<file path="src/rtl/fetch_gshare.sv">
// Fetch stage with jal/branch predecode and a gshare predictor of 2-bit counters.
// The table is cleared to weakly-not-taken by a walk over every entry after reset.
`timescale 1ns/1ps
module fetch_gshare #(
  parameter logic [31:0] RESET_PC  = 32'h0,
  parameter int          HIST_BITS = 8
) (
  input  logic                 clk,
  input  logic                 rstn,
  input  logic                 stall,
  input  logic                 flush,
  input  logic [31:0]          redirect_pc,
  input  logic [HIST_BITS-1:0] redirect_hist,
  input  logic                 upd_valid,
  input  logic [HIST_BITS-1:0] upd_index,
  input  logic                 upd_taken,
  output logic [31:0]          imem_addr,
  output logic                 imem_en,
  input  logic [31:0]          imem_data,
  input  logic [31:0]          imem_data1,
  output logic                 valid,
  output logic [31:0]          pc,
  output logic [31:0]          instr,
  output logic [31:0]          instr1,
  output logic                 prediction,
  output logic [HIST_BITS-1:0] pc_xor_global_history
);

  localparam int ENTRIES = 1 << HIST_BITS;

  typedef enum logic {ST_INIT, ST_RUN} state_t;

  state_t               r_state;
  state_t               w_state_next;
  logic [HIST_BITS-1:0] r_init_cnt;
  logic [31:0]          r_fetch_pc;
  logic [31:0]          r_f2_pc;
  logic                 r_f2_valid;
  logic [HIST_BITS-1:0] r_ghist;
  logic [1:0]           r_table [ENTRIES];

  logic                 w_run;
  logic [6:0]           w_opcode;
  logic                 w_is_jal;
  logic                 w_is_branch;
  logic [31:0]          w_j_imm;
  logic [31:0]          w_b_imm;
  logic [31:0]          w_target;
  logic [HIST_BITS-1:0] w_index;
  logic [1:0]           w_counter;
  logic                 w_prediction;
  logic [1:0]           w_upd_cur;
  logic [1:0]           w_upd_next;

  logic [31:0]          w_fetch_pc_next;
  logic [31:0]          w_f2_pc_next;
  logic                 w_f2_valid_next;
  logic [HIST_BITS-1:0] w_ghist_next;
  logic                 w_imem_en;

  assign w_run       = (r_state == ST_RUN);
  assign w_opcode    = imem_data[6:0];
  assign w_is_jal    = (w_opcode == 7'b1101111);
  assign w_is_branch = (w_opcode == 7'b1100011);
  assign w_j_imm     = {{12{imem_data[31]}}, imem_data[19:12], imem_data[20],
                        imem_data[30:21], 1'b0};
  assign w_b_imm     = {{20{imem_data[31]}}, imem_data[7], imem_data[30:25],
                        imem_data[11:8], 1'b0};
  assign w_target    = r_f2_pc + (w_is_jal ? w_j_imm : w_b_imm);
  assign w_index     = r_f2_pc[HIST_BITS+1:2] ^ r_ghist;
  assign w_counter   = r_table[w_index];
  assign w_prediction = w_is_jal | (w_is_branch & w_counter[1]);

  assign w_upd_cur  = r_table[upd_index];
  assign w_upd_next = upd_taken ? ((w_upd_cur == 2'b11) ? 2'b11 : w_upd_cur + 2'b01)
                                : ((w_upd_cur == 2'b00) ? 2'b00 : w_upd_cur - 2'b01);

  assign imem_addr             = r_fetch_pc;
  assign imem_en               = w_imem_en;
  assign valid                 = r_f2_valid & w_run;
  assign pc                    = r_f2_pc;
  assign instr                 = imem_data;
  assign instr1                = imem_data1;
  assign prediction            = w_prediction;
  assign pc_xor_global_history = w_index;

  // Flush beats stall; a predicted-taken word in F2 squashes the fetch already in flight.
  always_comb begin
    w_state_next    = r_state;
    w_fetch_pc_next = r_fetch_pc;
    w_f2_pc_next    = r_f2_pc;
    w_f2_valid_next = r_f2_valid;
    w_ghist_next    = r_ghist;
    w_imem_en       = 1'b0;
    case (r_state)
      ST_INIT: begin
        if (&r_init_cnt) begin
          w_state_next = ST_RUN;
        end
      end
      ST_RUN: begin
        if (flush) begin
          w_fetch_pc_next = redirect_pc;
          w_ghist_next    = redirect_hist;
          w_f2_valid_next = 1'b0;
        end else if (!stall) begin
          w_imem_en = 1'b1;
          if (r_f2_valid && w_is_branch) begin
            w_ghist_next = {r_ghist[HIST_BITS-2:0], w_prediction};
          end
          if (r_f2_valid && w_prediction) begin
            w_fetch_pc_next = w_target;
            w_f2_valid_next = 1'b0;
          end else begin
            w_f2_pc_next    = r_fetch_pc;
            w_f2_valid_next = 1'b1;
            w_fetch_pc_next = r_fetch_pc + 32'd4;
          end
        end
      end
      default: w_state_next = ST_INIT;
    endcase
  end

  always_ff @(posedge clk or negedge rstn) begin
    if (!rstn) begin
      r_state    <= ST_INIT;
      r_init_cnt <= '0;
      r_fetch_pc <= RESET_PC;
      r_f2_pc    <= RESET_PC;
      r_f2_valid <= 1'b0;
      r_ghist    <= '0;
    end else begin
      r_state    <= w_state_next;
      r_init_cnt <= (r_state == ST_INIT) ? r_init_cnt + HIST_BITS'(1) : '0;
      r_fetch_pc <= w_fetch_pc_next;
      r_f2_pc    <= w_f2_pc_next;
      r_f2_valid <= w_f2_valid_next;
      r_ghist    <= w_ghist_next;
    end
  end

  // Table is cleared by the INIT walk rather than by reset, so it needs no reset term.
  always_ff @(posedge clk) begin
    if (r_state == ST_INIT) begin
      r_table[r_init_cnt] <= 2'b01;
    end else if (upd_valid) begin
      r_table[upd_index] <= w_upd_next;
    end
  end

endmodule

</file>
<file path="config.mk">
export PLATFORM = ihp-sg13g2
export DESIGN_NAME = fetch_gshare
export DESIGN_NICKNAME = d
export VERILOG_FILES = /design/src/rtl/fetch_gshare.sv
export SDC_FILE = /design/constraint.sdc
export NUM_CORES = 1
export LEC_CHECK = 0
export ABC_AREA = 1
export BUFFER_PORTS_ARGS = -buffer_cell sg13g2_buf_4
export CAP_MARGIN = 20
export CORE_MARGIN = 20
export CORE_UTILIZATION = 45
export DETAILED_ROUTE_END_ITERATION = 10
export GPL_TIMING_DRIVEN = 0
export PLACE_DENSITY = 0.68
export SLEW_MARGIN = 40
export SYNTH_ARGS = -nofsm -noshare
export SYNTH_HDL_FRONTEND = slang
export SYNTH_SLANG_ARGS = --single-unit
</file>
<file path="constraint.sdc">
create_clock -name clk -period 3 [get_ports clk]
set_input_delay 0.15 -clock clk [delete_from_list [all_inputs] [get_ports clk]]
set_output_delay 0.15 -clock clk [all_outputs]
set_load 0.1 [all_outputs]
</file>
<file path="ihp-sg13g2_excerpts/config.mk">
# Some lines of ihp-sg13g2/config.mk
# The design's config.mk overrides what is set with ?=.
export DONT_USE_CELLS += \
sg13g2_lgcp_1 \
sg13g2_sighold \
sg13g2_slgcp_1 \
sg13g2_dfrbp_2
export MIN_ROUTING_LAYER    ?= Metal2
export MAX_ROUTING_LAYER    ?= Metal5
</file>
<file path="ihp-sg13g2_excerpts/tech.lef">
# Some lines of ihp-sg13g2/lef/sg13g2_tech.lef
LAYER Metal1
  TYPE ROUTING ;
  DIRECTION HORIZONTAL ;
  PITCH 0.42 ;
  WIDTH 0.16 ;
END Metal1
LAYER Metal2
  TYPE ROUTING ;
  DIRECTION VERTICAL ;
  PITCH 0.48 ;
  WIDTH 0.20 ;
END Metal2
LAYER Metal3
  TYPE ROUTING ;
  DIRECTION HORIZONTAL ;
  PITCH 0.42 ;
  WIDTH 0.20 ;
END Metal3
LAYER Metal4
  TYPE ROUTING ;
  DIRECTION VERTICAL ;
  PITCH 0.48 ;
  WIDTH 0.20 ;
END Metal4
LAYER Metal5
  TYPE ROUTING ;
  DIRECTION HORIZONTAL ;
  PITCH 0.42 ;
  WIDTH 0.20 ;
END Metal5
# Some lines of ihp-sg13g2/lef/sg13g2_stdcell.lef
SITE CoreSite
  CLASS CORE ;
  SIZE 0.48 BY 3.78 ;
END CoreSite
</file>
<file path="ihp-sg13g2_excerpts/setRC.tcl">
# Some lines of ihp-sg13g2/setRC.tcl
# Resistance in kohm and capacitance in pF, per um of wire. Final timing uses extracted values instead.
set_layer_rc -layer Metal2 -resistance 2.53519E-03 -capacitance 1.69121E-04
set_layer_rc -layer Metal3 -resistance 1.54329E-03 -capacitance 1.82832E-04
set_layer_rc -layer Metal4 -resistance 6.31424E-04 -capacitance 1.66454E-04
set_layer_rc -layer Metal5 -resistance 6.84051E-04 -capacitance 8.57431E-05
set_wire_rc -signal -resistance 2.07259E-03 -capacitance 1.73072E-04
set_wire_rc -clock -resistance 2.48603E-03 -capacitance 1.44812E-04
</file>
<file path="ihp-sg13g2_excerpts/cells.lib">
/* Excerpt of the cell library that the flow read, with its values unchanged. Cells: for some kinds
   of gate, the type with the most total area after synthesis of run 1. Some cells of the worst
   setup path after layout of run 1 are included. Delay tables are given for some arcs of that path,
   cut to the rows and columns near its slews and loads. Where several tables fit an arc's edges,
   the slowest sets its delay; tables that set no delay on this path are left out. The other tables
   are samples, cut to their first index points. Everything else is left out. */
/* ihp-sg13g2/lib/sg13g2_stdcell_typ_1p20V_25C.lib */
library (sg13g2_stdcell_typ_1p20V_25C) {
  delay_model : table_lookup;
  capacitive_load_unit (1,pf);
  leakage_power_unit : "1pW";
  time_unit : "1ns";
  voltage_unit : "1V";
  nom_temperature : 25;
  nom_voltage : 1.2;
  operating_conditions (sg13g2_stdcell_typ_1p20V_25C) {
    process : 1;
    temperature : 25;
    voltage : 1.2;
  }
  power_lut_template (POWER_7x7ds1) {
    variable_1 : input_transition_time;
    variable_2 : total_output_net_capacitance;
  }
  lu_table_template (TIMING_DELAY_7x7ds1) {
    variable_1 : input_net_transition;
    variable_2 : total_output_net_capacitance;
  }
  power_lut_template (passive_POWER_7x1ds1) {
    variable_1 : input_transition_time;
  }
  cell (sg13g2_a21oi_1) {
    area : 9.072;
    cell_leakage_power : 114.477;
    pin (Y) {
      direction : "output";
      function : "!((A1*A2)+B1)";
      max_capacitance : 0.3;
    }
    pin (A1) {
      direction : "input";
      capacitance : 0.00301392;
      rise_capacitance : 0.00298592;
      fall_capacitance : 0.00304192;
    }
    pin (A2) {
      direction : "input";
      capacitance : 0.00304949;
      rise_capacitance : 0.00309582;
      fall_capacitance : 0.00300316;
    }
    pin (B1) {
      direction : "input";
      capacitance : 0.00287829;
      rise_capacitance : 0.0029488;
      fall_capacitance : 0.00280779;
    }
  }
  cell (sg13g2_a221oi_1) {
    area : 14.5152;
    pin (Y) {
      direction : "output";
      function : "!((A1*A2)+(B1*B2)+C1)";
      max_capacitance : 0.3;
      timing () {
        related_pin : "C1";
        timing_sense : negative_unate;
        timing_type : combinational;
        when : "(A1 * !A2 * !B1 * !B2)";
        cell_fall (TIMING_DELAY_7x7ds1) {
          index_1 ("0.174, 0.3294");
          index_2 ("0.001, 0.0234, 0.039");
          values ( \
            "0.0638506, 0.158274, 0.202122", \
            "0.0816278, 0.211206, 0.267067" \
          );
        }
      }
    }
    pin (A1) {
      direction : "input";
      capacitance : 0.00296655;
      rise_capacitance : 0.00294125;
      fall_capacitance : 0.00299185;
    }
    pin (A2) {
      direction : "input";
      capacitance : 0.00300247;
      rise_capacitance : 0.00305076;
      fall_capacitance : 0.00295419;
    }
    pin (B1) {
      direction : "input";
      capacitance : 0.00292453;
      rise_capacitance : 0.00291621;
      fall_capacitance : 0.00293285;
    }
    pin (B2) {
      direction : "input";
      capacitance : 0.00302059;
      rise_capacitance : 0.00308525;
      fall_capacitance : 0.00295594;
    }
    pin (C1) {
      direction : "input";
      capacitance : 0.0028559;
      rise_capacitance : 0.00293337;
      fall_capacitance : 0.00277843;
    }
  }
  cell (sg13g2_buf_1) {
    area : 7.2576;
    cell_leakage_power : 110.317;
    pin (X) {
      direction : "output";
      function : "A";
      max_capacitance : 0.3;
    }
    pin (A) {
      direction : "input";
      capacitance : 0.00226339;
      rise_capacitance : 0.00229273;
      fall_capacitance : 0.00223405;
    }
  }
  cell (sg13g2_buf_2) {
    area : 9.072;
    pin (X) {
      direction : "output";
      function : "A";
      max_capacitance : 0.6;
      timing () {
        related_pin : "A";
        timing_sense : positive_unate;
        timing_type : combinational;
        cell_rise (TIMING_DELAY_7x7ds1) {
          index_1 ("0.0186, 0.0966, 0.174, 0.3294");
          index_2 ("0.001, 0.0468, 0.078, 0.1296");
          values ( \
            "0.0560683, 0.126202, 0.169967, 0.241918", \
            "0.0935084, 0.164723, 0.20844, 0.280341", \
            "0.117733, 0.190429, 0.234213, 0.306203", \
            "0.152792, 0.229717, 0.272788, 0.344359" \
          );
        }
      }
    }
    pin (A) {
      direction : "input";
      capacitance : 0.00261926;
      rise_capacitance : 0.002663;
      fall_capacitance : 0.00257552;
    }
  }
  cell (sg13g2_buf_4) {
    area : 14.5152;
    pin (X) {
      direction : "output";
      function : "A";
      max_capacitance : 1.2;
      timing () {
        related_pin : "A";
        timing_sense : positive_unate;
        timing_type : combinational;
        cell_rise (TIMING_DELAY_7x7ds1) {
          index_1 ("0.0186, 0.0966, 0.174, 0.3294");
          index_2 ("0.001, 0.0936, 0.156");
          values ( \
            "0.0708627, 0.146472, 0.190494", \
            "0.112562, 0.189354, 0.233147", \
            "0.142069, 0.221334, 0.264958", \
            "0.186016, 0.270647, 0.313167" \
          );
        }
      }
    }
    pin (A) {
      direction : "input";
      capacitance : 0.00370215;
      rise_capacitance : 0.0038592;
      fall_capacitance : 0.00354511;
    }
  }
  cell (sg13g2_dfrbpq_1) {
    area : 48.9888;
    cell_leakage_power : 510.516;
    pin (Q) {
      direction : "output";
      function : "IQ";
      max_capacitance : 0.3;
    }
    pin (CLK) {
      direction : "input";
      capacitance : 0.00276968;
      rise_capacitance : 0.00296935;
      fall_capacitance : 0.00253673;
      internal_power () {
        rise_power (passive_POWER_7x1ds1) {
          index_1 ("0.0186, 0.0966");
          values ( \
            "0.0110468, 0.0106605" \
          );
        }
      }
    }
    pin (D) {
      direction : "input";
      capacitance : 0.00141962;
      rise_capacitance : 0.00140953;
      fall_capacitance : 0.00142972;
    }
    pin (RESET_B) {
      direction : "input";
      capacitance : 0.00508666;
      rise_capacitance : 0.00509659;
      fall_capacitance : 0.00507838;
    }
    ff (IQ,IQN) {
      clear : "RESET_B'";
      clocked_on : "CLK";
      next_state : "D";
    }
  }
  cell (sg13g2_nand2_1) {
    area : 7.2576;
    cell_leakage_power : 81.2456;
    pin (Y) {
      direction : "output";
      function : "!(A*B)";
      max_capacitance : 0.3;
      timing () {
        related_pin : "A";
        timing_sense : negative_unate;
        timing_type : combinational;
        cell_fall (TIMING_DELAY_7x7ds1) {
          index_1 ("0.0186, 0.0966");
          index_2 ("0.001, 0.0234");
          values ( \
            "0.0301493, 0.124142", \
            "0.0529312, 0.165599" \
          );
        }
      }
    }
    pin (A) {
      direction : "input";
      capacitance : 0.00288593;
      rise_capacitance : 0.00292764;
      fall_capacitance : 0.00284422;
    }
    pin (B) {
      direction : "input";
      capacitance : 0.00297812;
      rise_capacitance : 0.00309603;
      fall_capacitance : 0.0028602;
    }
  }
  cell (sg13g2_nor3_1) {
    area : 9.072;
    pin (Y) {
      direction : "output";
      function : "!(A+B+C)";
      max_capacitance : 0.3;
      timing () {
        related_pin : "B";
        timing_sense : negative_unate;
        timing_type : combinational;
        cell_rise (TIMING_DELAY_7x7ds1) {
          index_1 ("0.0186, 0.0966");
          index_2 ("0.001, 0.0234, 0.039");
          values ( \
            "0.0713288, 0.270165, 0.406929", \
            "0.0964829, 0.298894, 0.436026" \
          );
        }
      }
    }
    pin (A) {
      direction : "input";
      capacitance : 0.00301098;
      rise_capacitance : 0.00297013;
      fall_capacitance : 0.00305182;
    }
    pin (B) {
      direction : "input";
      capacitance : 0.00302226;
      rise_capacitance : 0.00301265;
      fall_capacitance : 0.00303188;
    }
    pin (C) {
      direction : "input";
      capacitance : 0.00289876;
      rise_capacitance : 0.00297618;
      fall_capacitance : 0.00282134;
    }
  }
  cell (sg13g2_o21ai_1) {
    area : 9.072;
    cell_leakage_power : 126.64;
    pin (Y) {
      direction : "output";
      function : "!((A1+A2)*B1)";
      max_capacitance : 0.3;
      timing () {
        related_pin : "A1";
        timing_sense : negative_unate;
        timing_type : combinational;
        cell_fall (TIMING_DELAY_7x7ds1) {
          index_1 ("0.0966, 0.174, 0.3294, 0.6408");
          index_2 ("0.001, 0.0234, 0.039");
          values ( \
            "0.0732122, 0.176555, 0.241735", \
            "0.089886, 0.206298, 0.274053", \
            "0.11147, 0.254549, 0.329951", \
            "0.137592, 0.328458, 0.419869" \
          );
        }
      }
      timing () {
        related_pin : "A2";
        timing_sense : negative_unate;
        timing_type : combinational;
        cell_fall (TIMING_DELAY_7x7ds1) {
          index_1 ("0.174, 0.3294");
          index_2 ("0.001, 0.0234");
          values ( \
            "0.0752713, 0.197652", \
            "0.0903018, 0.244209" \
          );
        }
      }
      internal_power () {
        related_pin : "B1";
        rise_power (POWER_7x7ds1) {
          index_1 ("0.0186, 0.0966, 0.174");
          index_2 ("0.001, 0.0234");
          values ( \
            "0.00172614, 0.00224959", \
            "0.00156982, 0.00200902", \
            "0.00172095, 0.00186158" \
          );
        }
      }
    }
    pin (A1) {
      direction : "input";
      capacitance : 0.00337155;
      rise_capacitance : 0.00346418;
      fall_capacitance : 0.00327892;
    }
    pin (A2) {
      direction : "input";
      capacitance : 0.0033406;
      rise_capacitance : 0.00352754;
      fall_capacitance : 0.00315366;
    }
    pin (B1) {
      direction : "input";
      capacitance : 0.00320963;
      rise_capacitance : 0.00329962;
      fall_capacitance : 0.00311964;
    }
  }
}
</file>
[Cells and area after synthesis of run 1, for the excerpt's cell types]
Instances and area
  dfrbpq_1: count 594, total area 29099.3 um^2
  o21ai_1: count 949, total area 8609.3 um^2
  nand2_1: count 1079, total area 7831.0 um^2
  a21oi_1: count 421, total area 3819.3 um^2
  buf_1: count 399, total area 2895.8 um^2
  nor3_1: count 50, total area 453.6 um^2
  a221oi_1: count 31, total area 450.0 um^2
  buf_2: count 11, total area 99.8 um^2
  buf_4: count 2, total area 29.0 um^2
  types not in the excerpt (23): count 982, total area 8117.1 um^2
  all cells: count 4518, total area 61404.2 um^2

[Slew, load and delay along the final worst setup path of run 1]
Extracted parasitics: loads include the wires, and delays are computed at the effective capacitance, not at the whole load.
Start of the path
  path kind: input to register
  input arrival: 0.1500 ns
Arcs
  buf_1: timing arc A to X, edge in and out rise to rise, wire delay to the input 0.0009 ns, slew at the input 0.0018 ns, fanout 2, load capacitance 0.0091 pF, cell delay 0.0662 ns, arrival at the output 0.2171 ns
  buf_2: timing arc A to X, edge in and out rise to rise, wire delay to the input 0.0001 ns, slew at the input 0.0451 ns, fanout 8, load capacitance 0.0517 pF, cell delay 0.1457 ns, arrival at the output 0.3628 ns
  buf_1: timing arc A to X, edge in and out rise to rise, wire delay to the input 0.0005 ns, slew at the input 0.1120 ns, fanout 3, load capacitance 0.0407 pF, cell delay 0.2016 ns, arrival at the output 0.5649 ns
  buf_1: timing arc A to X, edge in and out rise to rise, wire delay to the input 0.0009 ns, slew at the input 0.1711 ns, fanout 8, load capacitance 0.0570 pF, cell delay 0.2631 ns, arrival at the output 0.8289 ns
  buf_1: timing arc A to X, edge in and out rise to rise, wire delay to the input 0.0002 ns, slew at the input 0.2363 ns, fanout 3, load capacitance 0.0548 pF, cell delay 0.2693 ns, arrival at the output 1.0984 ns
  buf_2: timing arc A to X, edge in and out rise to rise, wire delay to the input 0.0014 ns, slew at the input 0.2280 ns, fanout 8, load capacitance 0.1082 pF, cell delay 0.2843 ns, arrival at the output 1.3842 ns
  a221oi_1: timing arc C1 to Y, edge in and out rise to fall, wire delay to the input 0.0061 ns, slew at the input 0.2267 ns, fanout 1, load capacitance 0.0049 pF, cell delay 0.0883 ns, arrival at the output 1.4786 ns
  nor3_1: timing arc B to Y, edge in and out fall to rise, wire delay to the input 0.0000 ns, slew at the input 0.0881 ns, fanout 1, load capacitance 0.0199 pF, cell delay 0.2637 ns, arrival at the output 1.7423 ns
  o21ai_1: timing arc A1 to Y, edge in and out rise to fall, wire delay to the input 0.0005 ns, slew at the input 0.2780 ns, fanout 1, load capacitance 0.0064 pF, cell delay 0.1364 ns, arrival at the output 1.8792 ns
  a22oi_1: timing arc B2 to Y, edge in and out fall to rise, wire delay to the input 0.0001 ns, slew at the input 0.0845 ns, fanout 1, load capacitance 0.0213 pF, cell delay 0.1980 ns, arrival at the output 2.0773 ns
  a21oi_1: timing arc A2 to Y, edge in and out rise to fall, wire delay to the input 0.0007 ns, slew at the input 0.2322 ns, fanout 1, load capacitance 0.0042 pF, cell delay 0.1194 ns, arrival at the output 2.1974 ns
  o21ai_1: timing arc A2 to Y, edge in and out fall to rise, wire delay to the input 0.0000 ns, slew at the input 0.0692 ns, fanout 2, load capacitance 0.0098 pF, cell delay 0.1411 ns, arrival at the output 2.3386 ns
  nand2b_1: timing arc A_N to Y, edge in and out rise to rise, wire delay to the input 0.0002 ns, slew at the input 0.1482 ns, fanout 2, load capacitance 0.0114 pF, cell delay 0.1304 ns, arrival at the output 2.4691 ns
  nand2_1: timing arc A to Y, edge in and out rise to fall, wire delay to the input 0.0002 ns, slew at the input 0.0605 ns, fanout 1, load capacitance 0.0036 pF, cell delay 0.0544 ns, arrival at the output 2.5236 ns
  a21oi_1: timing arc B1 to Y, edge in and out fall to rise, wire delay to the input 0.0000 ns, slew at the input 0.0458 ns, fanout 1, load capacitance 0.0070 pF, cell delay 0.0904 ns, arrival at the output 2.6140 ns
  buf_4: timing arc A to X, edge in and out rise to rise, wire delay to the input 0.0001 ns, slew at the input 0.0870 ns, fanout 8, load capacitance 0.0850 pF, cell delay 0.1750 ns, arrival at the output 2.7891 ns
  buf_4: timing arc A to X, edge in and out rise to rise, wire delay to the input 0.0028 ns, slew at the input 0.1001 ns, fanout 8, load capacitance 0.0917 pF, cell delay 0.1842 ns, arrival at the output 2.9761 ns
  buf_1: timing arc A to X, edge in and out rise to rise, wire delay to the input 0.0074 ns, slew at the input 0.1092 ns, fanout 3, load capacitance 0.0148 pF, cell delay 0.1271 ns, arrival at the output 3.1106 ns
  buf_1: timing arc A to X, edge in and out rise to rise, wire delay to the input 0.0001 ns, slew at the input 0.0695 ns, fanout 8, load capacitance 0.0496 pF, cell delay 0.2099 ns, arrival at the output 3.3206 ns
  o21ai_1: timing arc A2 to Y, edge in and out rise to fall, wire delay to the input 0.0005 ns, slew at the input 0.2069 ns, fanout 1, load capacitance 0.0028 pF, cell delay 0.0889 ns, arrival at the output 3.4100 ns
At the end point
  arrival time: 3.4100 ns
  data required time: 3.2151 ns
  path slack: -0.1949 ns

==> results of run 1 <==
-- Yosys cell counts (10+ instances only) --
| library cell | count | area share (%) |
|---|---|---|
| sg13g2_a21o_1 | 33 | 0.68 |
| sg13g2_a21oi_1 | 421 | 6.2 |
| sg13g2_a221oi_1 | 31 | 0.73 |
| sg13g2_a22oi_1 | 15 | 0.27 |
| sg13g2_and2_1 | 10 | 0.15 |
| sg13g2_buf_1 | 399 | 4.7 |
| sg13g2_buf_2 | 11 | 0.16 |
| sg13g2_dfrbpq_1 | 594 | 47 |
| sg13g2_inv_1 | 294 | 2.6 |
| sg13g2_nand2_1 | 1079 | 13 |
| sg13g2_nand2_2 | 17 | 0.30 |
| sg13g2_nand2b_1 | 110 | 1.6 |
| sg13g2_nand3_1 | 281 | 4.2 |
| sg13g2_nand3b_1 | 19 | 0.39 |
| sg13g2_nor2_1 | 127 | 1.5 |
| sg13g2_nor2_2 | 13 | 0.23 |
| sg13g2_nor3_1 | 50 | 0.74 |
| sg13g2_o21ai_1 | 949 | 14 |
| sg13g2_xnor2_1 | 12 | 0.28 |
| sg13g2_xor2_1 | 20 | 0.47 |
-- metrics by stage --
stage / setup slack, ns / cell area (µm²)
after detailed placement: -2.22 / 70900
after global placement: -1.36 / 68800
final: -0.195 / 79600
after CTS: 0.00306 / 77500
after floorplan: -0.126 / 65700
after global routing: -0.248 / 79600
-- flip-flops by register name (all words and copies together) (netlist names) --
| signal | cells |
|---|---|
| r_init_cnt | 8 |
| r_state | 1 |
| pc | 32 |
| r_f2_valid | 1 |
| imem_addr | 32 |
| r_ghist | 8 |
| r_table | 512 |
-- what timing repair did --
action / 4_1_cts / 5_1_grt
setup buffers: 13 / 95
endpoints found under the setup margin: 579 / 471
hold buffers: 16 / 18
hold endpoints to repair: 16 / 18
resized for setup: 442 / 173
pin swaps: 15 / 59
-- power by group through the flow --
stage          registers, W  logic (W)  clock network [W]
2_1_floorplan        0.0109   0.000853                  0
3_3_place_gp         0.0108    0.00158                  0
3_5_place_dp         0.0108    0.00170                  0
4_1_cts              0.0107    0.00181            0.00724
5_1_grt              0.0107    0.00206            0.00754
6_report             0.0107    0.00200            0.00726
-- metal layers --
metal / up-vias / wire length [µm] / GRT usage, %
Metal5: - / 11600 / 2.10
Metal1: 17468 / - / -
Metal4: 653 / 36100 / 4.96
Metal3: 3298 / 97400 / 27.6
Metal2: 17211 / 86600 / 35.4
-- final cells by class --
| type | count | area [µm²] | area share (%) |
|---|---|---|---|
| plain buffers | 406 | 4120 | 5.17 |
| inverters | 304 | 1740 | 2.18 |
| flip-flops and latches | 594 | 29100 | 36.6 |
| tie cells | 512 | 3720 | 4.67 |
| multi-input cells | 3207 | 27800 | 34.9 |
| clock buffers | 98 | 4450 | 5.58 |
| repair buffers | 649 | 8750 | 11.0 |
-- placed cells by master, fill, tap and decap left out, types with 15 or more instances in the layout --
cell type / Yosys / routed
sg13g2_xor2_1: 20 / 20
sg13g2_a221oi_1: 31 / 31
sg13g2_buf_1: 399 / 448
sg13g2_nand2_2: 17 / 30
sg13g2_dlygate4sd3_1: 0 / 34
sg13g2_a21oi_1: 421 / 408
sg13g2_nor3_1: 50 / 43
sg13g2_nand3b_1: 19 / 19
sg13g2_dfrbpq_1: 594 / 581
sg13g2_tiehi: 1 / 512
sg13g2_buf_2: 11 / 156
sg13g2_a21o_1: 33 / 33
sg13g2_buf_8: 0 / 73
sg13g2_nor2_1: 127 / 126
sg13g2_inv_1: 294 / 285
sg13g2_nand2_1: 1079 / 1066
sg13g2_buf_16: 0 / 128
sg13g2_nand2b_1: 110 / 110
sg13g2_o21ai_1: 949 / 949
sg13g2_nand3_1: 281 / 281
sg13g2_a22oi_1: 15 / 15
sg13g2_buf_4: 2 / 314
-- cells by family (layout without fill, tap and decap cells) --
group | after synthesis | in the layout | share of synthesized area (%)
AND/OR/NAND/NOR | 1722 | 1722 | 22.1
AO/OA/AOI/OAI | 1449 | 1449 | 21.9
buffers and inverters | 716 | 1457 | 7.67
XOR/XNOR | 32 | 32 | 0.756
other | 1 | 512 | 0.0118
flip-flops | 594 | 594 | 47.4
multiplexers | 4 | 4 | 0.118
-- tightest hold or removal path: cells and delay by family --
kind / cells / cell delay (ns)
and+or+nand+nor: 2 / 0.13
buffers and inverters: 1 / 0.06
AOI/OAI and AO/OA: 1 / 0.05
-- path summary, 6_finish.rpt --
check	cells after the start	endpoint	from
setup / recovery	20	r_table[200][0]	upd_index[1]
min in group asynchronous	2	r_state	rstn
setup reg to reg	28	imem_addr[0]	pc[4]
hold reg to reg	1	r_init_cnt[0]	r_init_cnt[0]
hold / removal	4	imem_addr[7]	redirect_pc[7]
max in group asynchronous	6	r_ghist[2]	rstn
==> load_flow_metrics.sql, run 1 <==
INSERT INTO impl_metrics (metric_group, metric, value, unit) VALUES
('outcome', 'run_status', 'finished with violations', ''),
('outcome', 'failing_checks', 'max-fanout violations, negative setup slack', ''),
('die', 'ioPinCount', '257', ''),
('timing', 'setup_total_negative_slack', '-42.82', 'ns'),
('routing', 'vias_per_inst', '6.69', ''),
('placed_design', 'numPlacedInstances', '5537', ''),
('routing', 'remaining_drc_errors', '0', ''),
('worst_setup_path', 'ff2ff_setup_slack', '-0.02', 'ns'),
('cells_and_area', 'nFillCells', '7317', ''),
('placed_design', 'io_buffers', '214', ''),
('grt', 'global_route_usage_sum', '17.3', '%'),
('power_and_ir_drop', 'leakagePower', '3990', 'nW'),
('die', 'tap_cells', '0', ''),
('power_and_ir_drop', 'power_frac_comb', '10.0', '%'),
('worst_setup_path', 'critical_path_end_type', 'register', ''),
('power_and_ir_drop', 'clk_network_pwr_share', '36.4', '%'),
('yosys', 'syn_area', '61400', 'µm²'),
('routing', 'drt_first_pass_iters', '5', ''),
('clocking', 'cts-buffers-inserted', '92', ''),
('power_and_ir_drop', 'power_density', '250', 'nW/µm²'),
('routing', 'post_drt_wl_per_cell', '40.1', 'µm'),
('timing', 'maxClockFrequency', '0.313', 'GHz'),
('clocking', 'clk_latency', '0.37', 'ns'),
('die', 'die-area', '168000', 'µm²'),
('yosys', 'ys_seq_area_share', '47.4', '%'),
('grt', 'first_pass_grt_wire_length', '310000', 'µm'),
('power_and_ir_drop', 'ir_worst_vdd', '0.00861', 'V'),
('routing', 'drt-total-wl', '232000', 'µm'),
('worst_setup_path', 'required', '3.22', 'ns'),
('timing', 'hold_violations', '0', ''),
('worst_setup_path', 'crit_path_cell_trace', 'buf_1, buf_2, buf_1, buf_1, buf_1, buf_2, a221oi_1, nor3_1, o21ai_1, a22oi_1, a21oi_1, o21ai_1, nand2b_1, nand2_1, a21oi_1, buf_4, buf_4, buf_1, buf_1, o21ai_1', ''),
('worst_setup_path', 'crit_path_top_delay_cell', 'sg13g2_buf_2', ''),
('die', 'standard_cell_rows', '97', ''),
('yosys', 'ys.warnings.count', '1', ''),
('worst_setup_path', 'setup.worst_path.class', 'input port to register', ''),
('timing', 'fin_crit', '3.19', 'ns'),
('worst_setup_path', 'cp_common_cell', 'sg13g2_buf_1', ''),
('die', 'floorplan.die.width', '409', 'µm'),
('worst_setup_path', 'worstPathArrival', '3.41', 'ns'),
('clocking', 'cts-root-buf', 'sg13g2_buf_16', ''),
('grt', 'pin_count_of_the_biggest_net_entering_global_routing', '17', ''),
('cells_and_area', 'fraction_of_layout_instances_using_a_drive_strength_above_1', '13.4', '%'),
('min_path', 'min_path_type', 'input port to register', ''),
('timing', 'min_period_over_period', '106', '%'),
('timing', 'final_critical_path_setup_slack', '-0.195', 'ns'),
('timing', 'finalSetupViolations', '412', ''),
('worst_setup_path', 'timing.critical_path.buf_inv', '10', ''),
('grt', 'overall_overflow_remaining_after_global_route', '0', ''),
('clocking', 'clock_net_sink_count', '594', ''),
('clocking', 'tritoncts', 'built', ''),
('power_and_ir_drop', 'internal-power', '0.0160', 'W'),
('run', 'drv_cap', '0', ''),
('power_and_ir_drop', 'total_power', '0.0199', 'W'),
('timing', 'worstMarginPinSlew', '0.541', 'ns'),
('routing', 'ant_nets', '0', ''),
('power_and_ir_drop', 'swShare', '19.6', '%'),
('die', 'core_region_area', '135000', 'µm²'),
('clocking', 'clkSlewWorstSetupHoldPaths', '0.02', 'ns'),
('worst_setup_path', 'worst_path_largest_cell_delay', '0.28', 'ns'),
('yosys', 'synthDistinctLibCells', '32', ''),
('worst_setup_path', 'critical_path.top_delay_family', 'buffers and inverters', ''),
('cells_and_area', 'n_antenna_cell', '0', ''),
('timing', 'pins_over_their_fanout_limit', '1', ''),
('timing', 'final.setup_skew', '0.0540', 'ns'),
('yosys', 'synth_flop_cell', 'sg13g2_dfrbpq_1', ''),
('power_and_ir_drop', 'power_frac_seq', '53.5', '%'),
('cells_and_area', 'areaGrowthSynthToFinish', '29.7', '%'),
('placed_design', 'detailed_place_hpwl', '181000', 'µm'),
('yosys', 'avgSynthCellArea', '13.6', 'µm²'),
('grt', 'antenna_found_initial', '0', ''),
('clocking', 'htree_num_levels', '4', '');
Note: power is estimated with default switching activity, not from simulation.
==> inputs of run 2 (changes only) <==
REMOVE_ABC_BUFFERS = 1   (was default)
==> run 2 against run 1 <==
  * The run still ends with max-fanout violations, negative setup slack unresolved
  * Non-clock buffer count shrank 304
  * First-iteration DRC count decreased by 29%
  * Global-route usage shrank 3.8 points
  * Critical endpoint is now imem_addr[13]
  * Sequential share of layout area increased by 2.0 points
  * Register-to-register slack worse by 0.04 ns
  * Via count fell by 9.3%
  * Count of clock-buffer cells in the layout unchanged
  * Largest cell class unchanged
  * Power is 2.2% lower
  * Sequential power barely moved
  * Die area stayed put
==> load_flow_metrics.sql, run 2 (same netlist as run 1, synthesis figures left out) <==
INSERT INTO impl_metrics (metric_group, metric, value, unit) VALUES
('routing', 'drt-initial-drc-count', '2928', ''),
('grt', 'pin_count_of_the_biggest_net_entering_global_routing', '17', ''),
('timing', 'finalHoldWorstSlack', '0.0778', 'ns'),
('placed_design', 'detailed_place_hpwl', '135000', 'µm'),
('timing', 'final_critical_path_setup_slack', '-0.0643', 'ns'),
('worst_setup_path', 'timing.critical_path.buf_inv', '12', ''),
('outcome', 'run_status', 'finished with violations', ''),
('cells_and_area', 'nFillCells', '7451', ''),
('worst_setup_path', 'critPathMaxFanout', '5', ''),
('timing', 'setup_repair_after_global_routing_missed_its_margin', 'true', ''),
('worst_setup_path', 'critical_path.top_delay_family', 'simple AND/OR/NAND/NOR gates', ''),
('cells_and_area', 'n_antenna_cell', '0', ''),
('worst_setup_path', 'setup.worst_path.class', 'register to register', ''),
('cells_and_area', 'sequential_cell_area', '29100', 'µm²'),
('grt', 'first_pass_grt_wire_length', '255000', 'µm'),
('cells_and_area', 'layout_common_cells', 'sg13g2_nand2_1 (1067), sg13g2_o21ai_1 (949), sg13g2_dfrbpq_1 (588), sg13g2_tiehi (512), sg13g2_a21oi_1 (407)', ''),
('outcome', 'failing_checks', 'max-fanout violations, negative setup slack', ''),
('grt', 'grt_pass1_vias', '32387', ''),
('routing', 'vias_per_inst', '6.41', ''),
('routing', 'drt-total-wl', '180000', 'µm'),
('die', 'die-area', '168000', 'µm²'),
('clocking', 'clock_net_sink_count', '594', ''),
('timing', 'maxClockFrequency', '0.326', 'GHz'),
('routing', 'drt_first_pass_iters', '5', ''),
('cells_and_area', 'largest_reg_flops', '512', ''),
('min_path', 'min_path_type', 'input port to register', ''),
('timing', 'fin_crit', '3.06', 'ns'),
('routing', 'post_drt_wl_per_cell', '32.9', 'µm'),
('power_and_ir_drop', 'ir_worst_vdd', '0.00924', 'V'),
('cells_and_area', 'registers.top_by_ff_count', 'r_table', ''),
('run', 'drv_cap', '0', ''),
('worst_setup_path', 'worstPathArrival', '3.27', 'ns'),
('clocking', 'clkSlewWorstSetupHoldPaths', '0.03', 'ns'),
('timing', 'slew_headroom', '76.4', '%'),
('placed_design', 'pre_cts_slack', '-2.33', 'ns'),
('cells_and_area', 'leading_cell_type_in_the_layout_fill_and_taps_excluded', 'sg13g2_nand2_1', ''),
('routing', 'ant_nets', '0', ''),
('die', 'floorplan.die.width', '409', 'µm'),
('clocking', 'tritoncts', 'built', ''),
('routing', 'vias', '35029', ''),
('worst_setup_path', 'cp_common_cell', 'sg13g2_buf_16', ''),
('placed_design', 'gpl.final_weighted_congestion', '0.495', ''),
('worst_setup_path', 'crit_path_top_delay_cell', 'sg13g2_nand3_1', ''),
('cells_and_area', 'area_taken_by_multi_input_logic_gates', '27700', 'µm²'),
('timing', 'finalSetupViolations', '15', ''),
('clocking', 'clk_latency', '0.35', 'ns'),
('clocking', 'cts-buffers-inserted', '92', ''),
('cells_and_area', 'nets', '5580', ''),
('die', 'die_height', '409', 'µm'),
('die', 'standard_cell_rows', '97', ''),
('timing', 'min_period_over_period', '102', '%'),
('worst_setup_path', 'crit_path_start_kind', 'register', ''),
('timing', 'hold_violations', '0', ''),
('grt', 'global_route_usage_sum', '13.4', '%'),
('placed_design', 'io_buffers', '192', ''),
('grt', 'overall_overflow_remaining_after_global_route', '0', ''),
('clocking', 'htree_num_levels', '4', ''),
('clocking', 'cts-root-buf', 'sg13g2_buf_16', ''),
('cells_and_area', 'fraction_of_layout_instances_using_a_drive_strength_above_1', '11.1', '%'),
('worst_setup_path', 'required', '3.20', 'ns'),
('worst_setup_path', 'critical_path_end_type', 'register', ''),
('timing', 'worstMarginPinSlew', '0.592', 'ns'),
('timing', 'final.setup_skew', '0.0180', 'ns'),
('clocking', 'cts_max_path_buffers', '3', ''),
('power_and_ir_drop', 'leakagePower', '4180', 'nW'),
('timing', 'timing.final.max_slew_violations', '0', ''),
('die', 'tap_cells', '0', ''),
('worst_setup_path', 'worst_path_largest_cell_delay', '0.22', 'ns'),
('cells_and_area', 'areaGrowthSynthToFinish', '23.1', '%'),
('grt', 'antenna_found_initial', '0', ''),
('die', 'ioPinCount', '257', ''),
('timing', 'pins_over_their_fanout_limit', '1', ''),
('die', 'initial_core_util', '45.4', '%'),
('die', 'core_region_area', '135000', 'µm²'),
('routing', 'remaining_drc_errors', '0', ''),
('power_and_ir_drop', 'power_density', '258', 'nW/µm²');
run 2: area by class of cell:
cell class,instances,area share [%]
clock buffers,98,5.88
inverters,304,2.38
multi-input cells,3207,36.7
flip-flops and latches,594,38.5
tie cells,512,4.92
repair buffers,751,11.6
run 2: layer usage:
| layer | track usage, % | wire length (µm) |
|---|---|---|
| Metal5 | 0.00814 | 367 |
| Metal3 | 22.4 | 81200 |
| Metal4 | 1.24 | 16100 |
| Metal2 | 31.0 | 82300 |
run 2: power breakdown:
part / total (W) / switching, W / internal [W]
sequential: 0.0107 / 0.0000324 / 0.0106
combinational: 0.00155 / 0.00108 / 0.000470
clock: 0.00728 / 0.00253 / 0.00474
run 2: worst min-delay path: stages:
cell            delay [ns]
sg13g2_buf_4          0.06
sg13g2_nand2_1        0.04
sg13g2_o21ai_1        0.05
sg13g2_nand2_1        0.04
sg13g2_o21ai_1        0.04
run 2: path summary, 6_finish.rpt:
path	startpoint	end	cells past startpoint	slack (ns)
max	pc[4]	imem_addr[13]	31	-0.06
min in group asynchronous	rstn	pc[31]	2	0.25
min reg2reg	r_init_cnt[0]	r_init_cnt[0]	1	0.28
max reg2reg	pc[4]	imem_addr[13]	31	-0.06
min	redirect_hist[3]	r_ghist[3]	5	0.08
max in group asynchronous	rstn	r_ghist[3]	5	1.85
run 2: what timing repair did:
item / CTS / global route
endpoints found under the setup margin: 579 / 543
hold buffers: 25 / 0
hold endpoints to repair: 25 / 0
cloned: 0 / 0
gates resized for setup: 284 / 138
pin swaps: 28 / 49
setup buffers: 46 / 27
run 2: through the flow:
stage | util (%) | instance area [µm²] | power [W] | TNS [ns] | cells
detailed placement | 50.5 | 68300 | 0.0122 | -775.98 | 5287
finish | 55.8 | 75600 | 0.0195 | -0.413 | 5466
global placement | 47.9 | 64900 | 0.0122 | -8247.73 | 4809
global route | 55.8 | 75600 | 0.0199 | -12.20 | 5466
floorplan | - | 62100 | 0.0115 | -3313.23 | 4617
CTS | 55.2 | 74700 | 0.0194 | -0.164 | 5442
==> inputs of run 3 (changes only) <==
PLACE_DENSITY = default   (was 0.68)
==> run 3 against run 2 <==
  * The flow still finishes with violations (max-fanout violations, negative setup slack)
  * Register-to-register slack got worse by 0.13 ns
  * Clock power about the same
  * Power increased by 0.12%
  * Die area unchanged
  * Core utilization increased by 0.15 points
  * Setup slack got worse by 0.13 ns
  * Global-route usage increased by 0.38 points
  * Critical path depth decreased by 5
==> load_flow_metrics.sql, run 3 (same netlist as run 1, synthesis figures left out) <==
INSERT INTO impl_metrics (metric_group, metric, value, unit) VALUES
('clocking', 'cts-buffers-inserted', '92', ''),
('worst_setup_path', 'required', '3.21', 'ns'),
('routing', 'post_drt_wl_per_cell', '33.6', 'µm'),
('timing', 'finalSetupViolations', '64', ''),
('timing', 'final_critical_path_setup_slack', '-0.190', 'ns'),
('die', 'standard_cell_rows', '97', ''),
('power_and_ir_drop', 'ir_worst_vdd', '0.0306', 'V'),
('clocking', 'tritoncts', 'built', ''),
('power_and_ir_drop', 'leakagePower', '4160', 'nW'),
('placed_design', 'detailed_place_hpwl', '136000', 'µm'),
('grt', 'grt_pass1_vias', '32952', ''),
('cells_and_area', 'sequential_cell_area', '29100', 'µm²'),
('timing', 'fin_crit', '3.19', 'ns'),
('cells_and_area', 'leading_cell_type_in_the_layout_fill_and_taps_excluded', 'sg13g2_nand2_1', ''),
('cells_and_area', 'nets', '5572', ''),
('min_path', 'min_path_type', 'input port to register', ''),
('placed_design', 'gpl.final_weighted_congestion', '0.505', ''),
('worst_setup_path', 'worstPathArrival', '3.40', 'ns'),
('cells_and_area', 'layout.cell_area.non_filler', '75800', 'µm²'),
('routing', 'remaining_drc_errors', '0', ''),
('clocking', 'clkSlewWorstSetupHoldPaths', '0.03', 'ns'),
('worst_setup_path', 'setup.worst_path.class', 'register to register', ''),
('cells_and_area', 'largest_reg_flops', '512', ''),
('worst_setup_path', 'crit_path_start_kind', 'register', ''),
('die', 'core_region_area', '135000', 'µm²'),
('timing', 'hold_violations', '0', ''),
('outcome', 'failing_checks', 'max-fanout violations, negative setup slack', ''),
('cells_and_area', 'nFillCells', '7449', ''),
('timing', 'min_period_over_period', '106', '%'),
('grt', 'first_pass_grt_wire_length', '261000', 'µm'),
('worst_setup_path', 'cp_common_cell', 'sg13g2_nand3_1', ''),
('power_and_ir_drop', 'power_density', '258', 'nW/µm²'),
('timing', 'finalHoldWorstSlack', '0.0647', 'ns'),
('worst_setup_path', 'critical_path_end_type', 'register', ''),
('die', 'floorplan.die.width', '409', 'µm'),
('cells_and_area', 'area_taken_by_multi_input_logic_gates', '27800', 'µm²'),
('clocking', 'clock_net_sink_count', '594', ''),
('placed_design', 'io_buffers', '192', ''),
('worst_setup_path', 'critPathMaxFanout', '8', ''),
('grt', 'overall_overflow_remaining_after_global_route', '0', ''),
('clocking', 'htree_num_levels', '4', ''),
('outcome', 'run_status', 'finished with violations', ''),
('die', 'die-area', '168000', 'µm²'),
('routing', 'vias', '34889', ''),
('routing', 'ant_nets', '0', ''),
('routing', 'vias_per_inst', '6.39', ''),
('routing', 'drt-total-wl', '183000', 'µm'),
('timing', 'worstMarginPinSlew', '0.942', 'ns'),
('cells_and_area', 'areaGrowthSynthToFinish', '23.4', '%'),
('clocking', 'cts-root-buf', 'sg13g2_buf_16', ''),
('die', 'initial_core_util', '45.4', '%'),
('grt', 'antenna_found_initial', '2', ''),
('die', 'die_height', '409', 'µm'),
('timing', 'maxClockFrequency', '0.313', 'GHz'),
('run', 'drv_cap', '0', ''),
('worst_setup_path', 'worst_path_largest_cell_delay', '0.28', 'ns'),
('timing', 'timing.final.max_slew_violations', '0', ''),
('die', 'tap_cells', '0', ''),
('cells_and_area', 'layout_common_cells', 'sg13g2_nand2_1 (1061), sg13g2_o21ai_1 (949), sg13g2_dfrbpq_1 (587), sg13g2_tiehi (512), sg13g2_a21oi_1 (405)', ''),
('worst_setup_path', 'crit_path_top_delay_cell', 'sg13g2_nand3_1', ''),
('clocking', 'clk_latency', '0.35', 'ns'),
('cells_and_area', 'n_antenna_cell', '0', ''),
('placed_design', 'detailed_place.area', '68400', 'µm²'),
('grt', 'pin_count_of_the_biggest_net_entering_global_routing', '17', ''),
('timing', 'setup_repair_after_global_routing_missed_its_margin', 'true', ''),
('worst_setup_path', 'critical_path.top_delay_family', 'buffers and inverters', ''),
('routing', 'drt_first_pass_iters', '5', ''),
('die', 'ioPinCount', '257', ''),
('cells_and_area', 'fraction_of_layout_instances_using_a_drive_strength_above_1', '11.4', '%'),
('timing', 'final.setup_skew', '0.0163', 'ns'),
('cells_and_area', 'registers.top_by_ff_count', 'r_table', ''),
('timing', 'slew_headroom', '62.4', '%'),
('clocking', 'cts_max_path_buffers', '3', ''),
('routing', 'drt-initial-drc-count', '2660', ''),
('cells_and_area', 'finish.utilization', '56.0', '%'),
('timing', 'pins_over_their_fanout_limit', '1', ''),
('worst_setup_path', 'timing.critical_path.buf_inv', '10', ''),
('grt', 'global_route_usage_sum', '13.8', '%');
run 3: changes by cell type in the layout (fill, tap and decap cells not counted), moves of 4 or more:
| cell | before | now |
|---|---|---|
| sg13g2_nand2_2 | 29 | 35 |
| sg13g2_buf_16 | 114 | 120 |
| sg13g2_nor3_2 | 4 | 9 |
| sg13g2_dlygate4sd3_1 | 25 | 11 |
| sg13g2_buf_4 | 246 | 250 |
| sg13g2_buf_2 | 126 | 113 |
| sg13g2_nor3_1 | 47 | 42 |
| sg13g2_buf_8 | 29 | 36 |
| sg13g2_nand2_1 | 1067 | 1061 |
run 3: worst reg2reg max path, delay by kind of cell (launching register included):
kind | cells | stage delay (ns)
buf+inv | 10 | 1.21
simple gates | 9 | 0.98
compound gates | 7 | 0.65
flops | 1 | 0.21
run 3: final timing paths:
check                          startpoint              to  slack, ns  cells past startpoint
max in group asynchronous            rstn          pc[31]       1.96                      5
min in group asynchronous            rstn      r_ghist[5]       0.33                      3
max                                 pc[4]    imem_addr[5]      -0.19                     26
min                        redirect_pc[3]    imem_addr[3]       0.06                      4
min reg2reg                r_table[83][1]  r_table[83][1]       0.28                      2
max reg2reg                         pc[4]    imem_addr[5]      -0.19                     26
run 3: cell type report:
cell class / instances / area share (%)
Clock buffer: 98 / 5.87
Inverter: 304 / 2.34
Tie cell: 512 / 4.90
Sequential cell: 594 / 38.4
Multi-Input combinational cell: 3207 / 36.7
Timing Repair Buffer: 743 / 11.8
run 3: power breakdown:
| group | total [W] | internal [W] | switching, W |
|---|---|---|---|
| Clock | 0.00728 | 0.00474 | 0.00254 |
| Sequential | 0.0107 | 0.0106 | 0.0000331 |
| Combinational | 0.00157 | 0.000476 | 0.00109 |
| Total | 0.0195 | 0.0159 | 0.00366 |
run 3: routing by layer:
metal	GRT usage, %	routed length [µm]
Metal5	0.00814	325
Metal4	1.20	15600
Metal3	23.1	83700
Metal2	31.9	83700
run 3: repair_timing:
item,CTS,global route
setup endpoints to repair,580,524
hold buffers,11,0
pin swaps,39,36
hold endpoints to repair,11,0
resized for setup,380,102
setup buffers,57,21
run 3: through the flow:
step	setup WS, ns	power (W)	setup TNS [ns]	instances
final	-0.190	0.0195	-6.11	5458
after detailed placement	-2.36	0.0122	-1017.92	5293
after global routing	-0.360	0.0199	-16.73	5458
after CTS	-0.141	0.0194	-1.74	5441
after floorplan	-5.78	0.0115	-3313.23	4617
after global placement	-15.49	0.0122	-8255.30	4809
